**config.mk**
```make
export PLATFORM = asap7
export DESIGN_NAME = multicycle_main_cu
export DESIGN_NICKNAME = d
export VERILOG_FILES = /design/src/rtl/multicycle_main_cu.sv
export SDC_FILE = /design/constraint.sdc
export NUM_CORES = 1
export LEC_CHECK = 0
export BUFFER_PORTS_ARGS = -buffer_cell BUFx4_ASAP7_75t_R
export CAP_MARGIN = 10
export CORE_ASPECT_RATIO = 0.9
export CORE_MARGIN = 0.75
export CORE_UTILIZATION = 49
export CORNER = WC
export DETAILED_ROUTE_END_ITERATION = 6
export GPL_TIMING_DRIVEN = 0
export PLACE_DENSITY = 0.89
export SETUP_SLACK_MARGIN = 20.0
export SLEW_MARGIN = 10
export SYNTH_ARGS = -nofsm -noshare
export SYNTH_HDL_FRONTEND = slang
export SYNTH_SLANG_ARGS = --single-unit
```
**constraint.sdc**
```tcl
# times in ps, capacitances in fF
create_clock -name clk -period 360 [get_ports clk]
set_clock_uncertainty 5 [all_clocks]
set_input_delay 36 -clock clk [delete_from_list [all_inputs] [get_ports clk]]
set_output_delay 36 -clock clk [all_outputs]
set_load 5 [all_outputs]
```
**src/rtl/multicycle_main_cu.sv**
```systemverilog
// Multicycle MIPS main control unit.
// A Moore sequencer that walks each instruction through IF/ID/EX/MEM/WB and drives the
// datapath enables plus the ALU-control request lines. The only Mealy output is the
// jr redirect in EX_R, which uses the ALU controller's jr flag in the same cycle.
module multicycle_main_cu (
   input  logic       clk,
   input  logic       rst,
   input  logic [5:0] opcode,
   input  logic       zero,
   input  logic       jr,
   output logic       pcWrite,
   output logic       pcWriteCond,
   output logic       irWrite,
   output logic       memRead,
   output logic       memWrite,
   output logic       regWrite,
   output logic       IorD,
   output logic       aluSrcA,
   output logic [1:0] aluSrcB,
   output logic [1:0] pcSrc,
   output logic [1:0] regDst,
   output logic [1:0] memToReg,
   output logic       aluAdd,
   output logic       aluSub,
   output logic       aluAnd,
   output logic       aluOp,
   output logic       illegal,
   output logic [3:0] state
);

   localparam logic [5:0] OpR    = 6'b000000;
   localparam logic [5:0] OpLw   = 6'b100011;
   localparam logic [5:0] OpSw   = 6'b101011;
   localparam logic [5:0] OpBeq  = 6'b000100;
   localparam logic [5:0] OpAddi = 6'b001000;
   localparam logic [5:0] OpAndi = 6'b001100;
   localparam logic [5:0] OpJ    = 6'b000010;
   localparam logic [5:0] OpJal  = 6'b000011;

   localparam logic [3:0] StIf      = 4'd0;
   localparam logic [3:0] StId      = 4'd1;
   localparam logic [3:0] StMemAddr = 4'd2;
   localparam logic [3:0] StMemRd   = 4'd3;
   localparam logic [3:0] StWbLw    = 4'd4;
   localparam logic [3:0] StMemWr   = 4'd5;
   localparam logic [3:0] StExR     = 4'd6;
   localparam logic [3:0] StWbR     = 4'd7;
   localparam logic [3:0] StExBeq   = 4'd8;
   localparam logic [3:0] StExAddi  = 4'd9;
   localparam logic [3:0] StExAndi  = 4'd10;
   localparam logic [3:0] StWbI     = 4'd11;
   localparam logic [3:0] StJump    = 4'd12;
   localparam logic [3:0] StJal     = 4'd13;

   logic [3:0] state_q, state_d;

   // Branch-taken gating on zero lives in the datapath, so the flag is not used here.
   logic unused_zero;
   assign unused_zero = zero;

   assign state = state_q;

   // Next-state selection; unreachable codes fall back to IF.
   always_comb begin
      state_d = StIf;
      case (state_q)
         StIf: state_d = StId;
         StId: begin
            case (opcode)
               OpLw, OpSw: state_d = StMemAddr;
               OpR:        state_d = StExR;
               OpBeq:      state_d = StExBeq;
               OpAddi:     state_d = StExAddi;
               OpAndi:     state_d = StExAndi;
               OpJ:        state_d = StJump;
               OpJal:      state_d = StJal;
               default:    state_d = StIf;
            endcase
         end
         StMemAddr: state_d = (opcode == OpSw) ? StMemWr : StMemRd;
         StMemRd:   state_d = StWbLw;
         StExR:     state_d = jr ? StIf : StWbR;
         StExAddi,
         StExAndi:  state_d = StWbI;
         default:   state_d = StIf;
      endcase
   end

   // State register with asynchronous abort back to IF.
   always_ff @(posedge clk or posedge rst) begin
      if (rst) begin
         state_q <= StIf;
      end else begin
         state_q <= state_d;
      end
   end

   // Output decode; everything is forced low while reset is held.
   always_comb begin
      pcWrite     = 1'b0;
      pcWriteCond = 1'b0;
      irWrite     = 1'b0;
      memRead     = 1'b0;
      memWrite    = 1'b0;
      regWrite    = 1'b0;
      IorD        = 1'b0;
      aluSrcA     = 1'b0;
      aluSrcB     = 2'b00;
      pcSrc       = 2'b00;
      regDst      = 2'b00;
      memToReg    = 2'b00;
      aluAdd      = 1'b0;
      aluSub      = 1'b0;
      aluAnd      = 1'b0;
      aluOp       = 1'b0;
      illegal     = 1'b0;
      if (!rst) begin
         case (state_q)
            StIf: begin
               memRead = 1'b1;
               irWrite = 1'b1;
               aluSrcB = 2'b01;
               aluAdd  = 1'b1;
               pcWrite = 1'b1;
            end
            StId: begin
               // Branch target is precomputed into ALUOut here.
               aluSrcB = 2'b11;
               aluAdd  = 1'b1;
               case (opcode)
                  OpR, OpLw, OpSw, OpBeq, OpAddi, OpAndi, OpJ, OpJal: illegal = 1'b0;
                  default: illegal = 1'b1;
               endcase
            end
            StMemAddr: begin
               aluSrcA = 1'b1;
               aluSrcB = 2'b10;
               aluAdd  = 1'b1;
            end
            StMemRd: begin
               memRead = 1'b1;
               IorD    = 1'b1;
            end
            StWbLw: begin
               regWrite = 1'b1;
               memToReg = 2'b01;
            end
            StMemWr: begin
               memWrite = 1'b1;
               IorD     = 1'b1;
            end
            StExR: begin
               aluSrcA = 1'b1;
               aluOp   = 1'b1;
               if (jr) begin
                  pcWrite = 1'b1;
                  pcSrc   = 2'b11;
               end
            end
            StWbR: begin
               regWrite = 1'b1;
               regDst   = 2'b01;
            end
            StExBeq: begin
               aluSrcA     = 1'b1;
               aluSub      = 1'b1;
               pcWriteCond = 1'b1;
               pcSrc       = 2'b01;
            end
            StExAddi: begin
               aluSrcA = 1'b1;
               aluSrcB = 2'b10;
               aluAdd  = 1'b1;
            end
            StExAndi: begin
               aluSrcA = 1'b1;
               aluSrcB = 2'b10;
               aluAnd  = 1'b1;
            end
            StWbI: begin
               regWrite = 1'b1;
            end
            StJump: begin
               pcWrite = 1'b1;
               pcSrc   = 2'b10;
            end
            StJal: begin
               pcWrite  = 1'b1;
               pcSrc    = 2'b10;
               regWrite = 1'b1;
               regDst   = 2'b10;
               memToReg = 2'b10;
            end
            default: ;
         endcase
      end
   end

endmodule

```
==> flow_summary_export.csv, run 1 <==
group,metric,value,unit
status,outcome,"finished, violations left",
status,violations,"setup timing",
yosys,yosysTopAreaCell,"DFFASRHQNx1",
sta,slew_violations,0,
worst_hold_path,hp-class,"input pin to flip-flop",
setup_path,slowest_delay,125,ps
place,dp_hpwl,205,um
finish,largest_register_ffs,4,
route,postRouteAntennaNets,0,
setup_path,critPathSlowestCell,"DFFASRHQNx1",
sta,whs,56.7,ps
yosys,synth_comb_area_leader,"simple AND/OR/NAND/NOR gates",
setup_path,cpMostUsedCell,"BUFx6f",
yosys,synth-compound-area-share,0.188,
clocking,clkLatencyLatePin,53,ps
clocking,clockBufferDepth,2,
route,wirelength,444,um
yosys,syn_area,10.6,um^2
yosys,synth-seq-cells,4,
setup_path,critPathMaxFanout,7,
clocking,cts_tree,"done",
setup_path,worstSetupPathType,"flip-flop to primary output",
setup_path,crit_buf_inv,4,
route,vias_per_cell,7.07,
global_routing,grt_usage,0.110,
yosys,seq_area_frac_synth,0.143,
setup_path,arrival,391,ps
global_routing,grt_pass1_vias,1174,
finish,fin_area,20.2,um^2
place,postPlaceCellArea,15.2,um^2
clocking,postCtsHoldBufs,0,
sta,slew_headroom,0.699,
yosys,async_flop_share,1.00,
yosys,synth_cells,100,
place,gp_congestion,0.496,
yosys,synth_cell_types,29,
power,ir_drop,8350,uV
setup_path,crit_chain,"INVx3 -> BUFx3 -> BUFx6f -> AO32x1 -> AND3x1 -> BUFx6f",
floorplan,die_y,5.91,um
finish,fill_cells,35,
yosys,synthSimpleGateAreaFrac,0.484,
clocking,cts_made_buffers,3,
floorplan,fp.dieW,6.40,um
setup_path,crit_family,"buffers and inverters",
setup_path,start_kind,"flip-flop",
finish,drive_gt1_frac,0.659,
route,wl_per_cell,2.23,um
yosys,synthTopCellsByArea,"DFFASRHQNx1 14%, OA211x2 7.7%, AND2x2 7.4%",
sta,final.setup.worst_slack,-72.2,ps
sta,worst_pin_slew,96.4,ps
finish,fin_cells,199,
floorplan,initial_utilization,0.503,
power,leakagePower,408,nW
global_routing,grt_pass1_wl,538,um
global_routing,gr-total-overflow,0,
yosys,yosys-top-cells-count,"9 x AND2x2, 9 x AND3x1, 7 x INVx1, 7 x OA211x2, 7 x OR3x1",
setup_path,worstPathRequired,319,ps
power,power_density,14700,nW/um^2
place,io_buffer_count,32,
clocking,clock-root-buffer,"BUFx2",
route,drc,0,
sta,fin_crit,432,ps
finish,final_util,0.964,
floorplan,core_area,21.0,um^2
yosys,synthFlopType,"DFFASRHQNx1",
floorplan,placementRows,16,
yosys,synthAdderAreaFrac,0,
run,drv_cap,0,
yosys,synth_xor_xnor_area_share,0.0455,
finish,layout.nets,179,
place,dp_cells,167,
route,drtIter0Drc,18,
clocking,htreeDepth,1,
sta,rsz0062_at_grt,"yes",
clocking,clk_pin_slew,18,ps
floorplan,ios,35,
sta,finalSetupViolations,24,
route,dr.pass1.iters,4,
finish,area_growth,91.5,%
sta,fmaxAchievable,2.31,GHz
global_routing,grt_max_degree,14,
yosys,yosys_warnings,1,
sta,period_share,1.20,
floorplan,design.die.area,37.8,um^2
clocking,cts_num_sinks,4,
sta,finalHoldViolations,0,
setup_path,endpoint_kind,"primary output",
finish,num_antenna_cells,0,
yosys,synth_top_area_frac,0.143,
route,num_vias,1407,
yosys,syn_area_per_cell,0.106,um^2
[through the flow]
step                      worst slack, ps  total power, mW  setup TNS (ps)
final                               -72.2            0.297           -1065
after global routing                -80.1            0.303           -1202
after CTS                           -64.0            0.252            -752
after detailed placement            -36.3            0.186            -139
after global placement              -34.6            0.185            -120
after floorplan                      3.10            0.144               0
[what timing repair did]
item | CTS | global route
setup buffers | 20 | 12
pin swaps | 12 | 20
setup endpoints to repair | 21 | 25
gates resized for setup | 58 | 22
[cell usage in the layout (no fill, tap or decap), types with 2 or more instances in the layout]
cell type	instances
AND2x2	3
AND2x4	6
AND3x1	7
AND3x4	2
AND4x1	3
AND4x2	2
AO21x1	4
AO32x1	2
BUFx12f	3
BUFx2	19
BUFx3	12
BUFx4	11
BUFx6f	29
DFFASRHQNx1	4
INVx1	6
INVx4	2
NAND2x1	6
NOR2x1	5
NOR3x1	2
OA211x2	7
OR3x1	7
OR4x1	3
TIEHIx1	4
XOR2x2	3
[final timing paths]
kind                               startpoint            endpoint  slack (ps)  cells after the start
setup / recovery           state[1]$_DFF_PP0_            pcSrc[0]         -72                      6
hold / removal                      opcode[3]  state[0]$_DFF_PP0_          57                      3
setup reg to reg           state[1]$_DFF_PP0_  state[1]$_DFF_PP0_         -23                      6
hold reg to reg            state[2]$_DFF_PP0_  state[3]$_DFF_PP0_         175                      4
max in group asynchronous                 rst  state[3]$_DFF_PP0_         263                      3
min in group asynchronous                 rst  state[0]$_DFF_PP0_          61                      3
[report_power, final]
group	leakage (nW)	switching (mW)	internal, mW
combinational	397	0.121	0.143
clock	2.83	0.00526	0.00655
sequential	8.15	0.00495	0.0151
total	408	0.132	0.165
[worst register-to-register path, stage delays in order, from the launching register on]
cell	delay (ps)
DFFASRHQNx1	120
INVx3	38
BUFx2	39
BUFx2	29
OR3x1	54
AOI211x1	36
OR3x2	35
[logic make-up after synthesis]
| logic type | Yosys count |
|---|---|
| DFF | 4 |
| buffers and inverters | 22 |
| AOI/OAI and AO/OA | 17 |
| and+or+nand+nor | 53 |
| other | 1 |
| xor gates and xnor gates | 3 |
[per-layer routing]
metal	global-route usage	wire length, um
M7	0	0
M6	0	0
M5	0.0285	31
M4	0.0354	59
M3	0.246	230
M2	0.219	122
[layout make-up]
type,instances,area (um^2),area share
multi-input cells,73,8.25,0.408
repair buffers,63,7.33,0.362
flip-flops and latches,4,1.52,0.0749
plain buffers,9,1.14,0.0562
well taps,32,0.933,0.0461
inverters,11,0.671,0.0331
clock buffers,3,0.219,0.0108
tie cells,4,0.175,0.00865
(Power assumes the default switching activity.)
==> inputs of run 2 (changes only) <==
- BUFFER_PORTS_ARGS: -buffer_cell BUFx4_ASAP7_75t_R -> default
- CORE_UTILIZATION: 49 -> 50
- DONT_BUFFER_PORTS: default -> 1
- PLACE_DENSITY: 0.89 -> 0.76
==> run 2 against run 1 <==
Effect of this change: sequential share of layout area increased by 3.1 points; non-clock buffer count decreased by 51; core utilization decreased by 23 points; die area decreased by 1.5%; global-route usage decreased by 1.9 points; the flow still finishes with violations (setup timing); first-iteration DRC count increased by 120%; clock power decreased by 9%.
==> flow_summary_export.csv, run 2 (synthesis results as in run 1) <==
group,metric,value,unit
setup_path,arrival,385,ps
place,dp_slack,-16.0,ps
setup_path,worstPathRequired,319,ps
floorplan,fp.dieW,6.35,um
global_routing,grt_pass1_vias,938,
clocking,clkLatencyLatePin,51,ps
setup_path,critPathMaxFanout,10,
route,dr.pass1.iters,2,
finish,final_common_cell,"BUFx6f",
power,total_power,0.214,mW
power,leakagePower,213,nW
clocking,clk_pin_slew,15,ps
finish,final_cell_mix,"9 x BUFx6f, 7 x BUFx3, 7 x OA211x2, 7 x OR3x1, 7 x BUFx2",
finish,layout.nets,129,
sta,final.setup.worst_slack,-65.8,ps
route,vias_per_cell,6.87,
sta,fmaxAchievable,2.35,GHz
power,power_density,15000,nW/um^2
global_routing,gr-total-overflow,0,
setup_path,r2r_end,"state[0]$_DFF_PP0_",
sta,fin_crit,426,ps
setup_path,r2r.worst_path.cells,6,
sta,slew_violations,0,
place,io_buffer_count,0,
sta,finalSetupViolations,22,
route,num_vias,1010,
place,dp_cells,133,
clocking,cts_made_buffers,3,
place,dp_hpwl,181,um
floorplan,placementRows,15,
finish,area_growth,35.0,%
sta,worst_pin_slew,88.6,ps
floorplan,die_y,5.86,um
clocking,cts_num_sinks,4,
power,ir_drop,6090,uV
sta,slew_headroom,0.723,
clocking,htreeDepth,1,
sta,finalHoldViolations,0,
worst_hold_path,hp-class,"input pin to asynchronous set/reset pin",
setup_path,start_kind,"flip-flop",
route,drc,0,
sta,period_share,1.18,
run,drv_cap,0,
route,drtIter0Drc,40,
clocking,clockBufferDepth,2,
status,outcome,"finished, violations left",
global_routing,grt_pass1_wl,434,um
place,gp_congestion,0.484,
route,wl_per_cell,1.83,um
finish,drive_gt1_frac,0.581,
floorplan,initial_utilization,0.543,
clocking,cts_tree,"done",
setup_path,r2r_slack,-38,ps
route,wl_m4,34,um
setup_path,worstSetupPathType,"flip-flop to primary output",
floorplan,ios,35,
route,wl_m3,131,um
setup_path,r2r_start,"state[1]$_DFF_PP0_",
route,postRouteAntennaNets,0,
status,violations,"setup timing",
finish,largest_register_ffs,4,
sta,whs,9.59,ps
global_routing,grt_max_degree,14,
route,wirelength,269,um
finish,fin_cells,147,
sta,rsz0062_at_grt,"yes",
finish,num_antenna_cells,0,
clocking,clock-root-buffer,"BUFx2",
floorplan,design.die.area,37.2,um^2
setup_path,endpoint_kind,"primary output",
global_routing,grt_usage,0.0907,
floorplan,core_area,19.5,um^2
route,wirelength_m2,91,um
## run 2: changes by cell type in the layout (fill, tap and decap cells not counted), moves of 4 or more
| cell | before | now |
|---|---|---|
| BUFx6f | 29 | 9 |
| BUFx4 | 11 | 0 |
| BUFx2 | 19 | 7 |
| AND3x1 | 7 | 3 |
| BUFx3 | 12 | 7 |
| AND3x2 | 0 | 4 |
## run 2: final cells by class
| class | count | area (um^2) |
|---|---|---|
| clock buffers | 3 | 0.219 |
| repair inverters | 1 | 0.0437 |
| fillers | 99 | 5.19 |
| inverters | 11 | 0.642 |
| well taps | 30 | 0.875 |
| tie cells | 4 | 0.175 |
| flip-flops and latches | 4 | 1.52 |
| repair buffers | 10 | 1.05 |
| multi-input cells | 73 | 8.47 |
| plain buffers | 11 | 1.28 |
## run 2: critical path, stage by stage, from the launching register on
cell and delay [ps]:
DFFASRHQNx1 120, BUFx3 60, OR4x1 60, OA211x2 60
NOR2x2 33
## run 2: worst max-delay path by stage
stage / start / slack (ps) / to / cells past startpoint
after CTS: state[1]$_DFF_PP0_ / -59 / regWrite / 4
after global routing: state[1]$_DFF_PP0_ / -75 / pcWrite / 5
after floorplan: state[3]$_DFF_PP0_ / 3 / pcWrite / 5
after detailed placement: state[1]$_DFF_PP0_ / -16 / pcWrite / 5
final: state[1]$_DFF_PP0_ / -66 / regWrite / 4
after global placement: state[1]$_DFF_PP0_ / -15 / pcWrite / 5
## run 2: routing by layer
metal,GRT usage,part of all wire,vias to the layer above
M1,-,-,378
M2,0.186,0.34,526
M3,0.178,0.49,87
M4,0.0391,0.13,19
M5,0.0408,0.045,0
M6,0,0,0
M7,0,0,-
## run 2: repair_timing
action	in CTS	in global routing
cloned	1	0
endpoints found under the setup margin	23	24
setup buffers	9	1
resized for setup	26	7
hold buffers	0	0
pin swaps	9	6
## run 2: stage by stage
| stage | utilization | cell area [um^2] | TNS, ps |
|---|---|---|---|
| floorplan | - | 11.0 | 0 |
| global placement | 0.611 | 11.9 | -33.1 |
| detailed placement | 0.611 | 11.9 | -39.4 |
| CTS | 0.718 | 14.0 | -605 |
| global route | 0.733 | 14.3 | -925 |
| finish | 0.733 | 14.3 | -722 |
## run 2: power by group
part / switching, mW / internal, mW / total [mW] / leakage [nW]
combinational: 0.0993 / 0.0834 / 0.183 / 202
sequential: 0.00481 / 0.0152 / 0.0200 / 8.15
clock: 0.00414 / 0.00651 / 0.0107 / 2.83
==> inputs of run 3 (changes only) <==
- clock period: 360 -> 510 ps (I/O delays scaled with it)
==> run 3 against run 2 <==
Effect of this change: the flow now finishes without violations; flip-flop and latch count is the same; global-route usage shrank 1.7 points; setup slack gained 100 ps; critical path type unchanged; largest power group unchanged.
==> flow_summary_export.csv, run 3 (synthesis results as in run 1) <==
group,metric,value,unit
status,outcome,"complete, no violations",
sta,period_share,0.932,
route,num_vias,937,
route,wirelength_m2,77,um
setup_path,worstPathRequired,454,ps
sta,rsz0062_at_grt,"no",
power,clkPwrFrac,0.063,
place,io_buffer_count,0,
route,vias_per_cell,6.89,
sta,fin_crit,475,ps
setup_path,critPathSlowestCell,"DFFASRHQNx1",
floorplan,design.die.area,37.2,um^2
clocking,post-cts-setup-buffers,0,
place,dp_hpwl,177,um
power,pwr-share-seq,0.123,
finish,final_util,0.606,
finish,num_antenna_cells,0,
setup_path,start_kind,"flip-flop",
global_routing,grt_pass1_vias,860,
floorplan,ios,35,
route,wl_m4,31,um
clocking,cts_resized,0,
finish,area_growth,11.6,%
finish,layout.nets,118,
setup_path,crit_start,"state[3]$_DFF_PP0_",
setup_path,arrival,419,ps
place,gp_congestion,0.491,
route,wl_per_cell,1.63,um
setup_path,worstSetupPathType,"flip-flop to primary output",
clocking,clockBufferDepth,2,
power,netSwitchingFraction,0.561,
finish,final_cell_mix,"9 x BUFx2, 9 x AND2x2, 9 x AND3x1",
setup_path,crit_family,"simple AND/OR/NAND/NOR gates",
sta,whs,23.2,ps
route,drc,0,
setup_path,r2r_start,"state[1]$_DFF_PP0_",
power,ir_drop,3610,uV
route,dr.pass1.iters,2,
route,drtIter0Drc,30,
global_routing,gr-total-overflow,0,
setup_path,critPathMaxFanout,6,
sta,slew_violations,0,
finish,drive_gt1_frac,0.406,
setup_path,crit_chain,"INVx2 -> AND2x2 -> AND4x1 -> BUFx2",
floorplan,initial_utilization,0.543,
sta,finalHoldViolations,0,
clocking,cts_num_sinks,4,
power,leakagePower,141,nW
finish,regArea,1.52,um^2
power,power_density,9710,nW/um^2
clocking,clkLatencyLatePin,49,ps
clocking,cts_made_buffers,3,
route,wl_m3,102,um
sta,finalSetupViolations,0,
power,combPwrFrac,0.814,
clocking,htreeDepth,1,
floorplan,core_area,19.5,um^2
clocking,cts_tree,"done",
route,wirelength,221,um
power,p_int,0.0501,mW
global_routing,grt_usage,0.0737,
sta,fmaxAchievable,2.10,GHz
sta,setup_tns,0,ps
sta,worst_pin_slew,99.8,ps
setup_path,slowest_delay,117,ps
setup_path,endpoint_kind,"primary output",
finish,largest_register_ffs,4,
global_routing,grt_pass1_wl,371,um
setup_path,crit_buf_inv,2,
clocking,postCtsHoldBufs,0,
global_routing,grt_max_degree,14,
finish,multiInputGateArea,7.58,um^2
clocking,clk_pin_slew,14,ps
floorplan,placementRows,15,
power,power_switching,0.0643,mW
run,drv_cap,0,
sta,slew_headroom,0.688,
floorplan,die_y,5.86,um
clocking,clock-root-buffer,"BUFx2",
route,postRouteAntennaNets,0,
floorplan,fp.dieW,6.35,um
worst_hold_path,hp-class,"input pin to asynchronous set/reset pin",
finish,fill_cells,114,
## run 3: power groups by stage
stage | clock, mW | sequential, mW | combinational (mW)
2_1_floorplan | 0 | 0.0138 | 0.0857
3_3_place_gp | 0 | 0.0142 | 0.0920
3_5_place_dp | 0 | 0.0142 | 0.0927
4_1_cts | 0.00722 | 0.0141 | 0.0928
5_1_grt | 0.00767 | 0.0144 | 0.0971
6_report | 0.00717 | 0.0141 | 0.0933
## run 3: layout make-up
cell class                      count  share of cell area
Buffer                             11              0.0742
Inverter                           11              0.0470
Clock buffer                        3              0.0185
Tap cell                           30              0.0742
Sequential cell                     4               0.129
Multi-Input combinational cell     73               0.643
Tie cell                            4              0.0148
## run 3: routing by layer
layer,part of all wire,global-route usage
M7,0,0
M6,0,0
M5,0.045,0.0288
M4,0.14,0.0336
M3,0.46,0.139
M2,0.35,0.159
## run 3: worst reg2reg max path: cells and delay by family, from the launching register on
kind / cells / stage delay, ps
AO/OA/AOI/OAI: 2 / 77
flip-flops: 1 / 116
AND/OR/NAND/NOR: 1 / 55
buffers and inverters: 1 / 65
## run 3: per-stage QoR
stage | area (um^2) | setup WS (ps) | total power [mW] | instances
final | 11.8 | 34.8 | 0.115 | 136
after global routing | 11.8 | 24.3 | 0.119 | 136
after CTS | 11.8 | 36.2 | 0.114 | 136
after detailed placement | 11.6 | 90.0 | 0.107 | 133
after floorplan | 10.7 | 109 | 0.0995 | 103
after global placement | 11.6 | 94.4 | 0.106 | 133
## run 3: final timing paths
| kind | end | slack [ps] | cells after the start |
|---|---|---|---|
| max | pcWriteCond | 35 | 4 |
| min | state[3]$_DFF_PP0_ | 23 | 2 |
| max reg2reg | state[0]$_DFF_PP0_ | 159 | 4 |
| min reg2reg | state[3]$_DFF_PP0_ | 152 | 2 |
| max in group asynchronous | state[1]$_DFF_PP0_ | 455 | 2 |
| min in group clk | state[3]$_DFF_PP0_ | 35 | 3 |
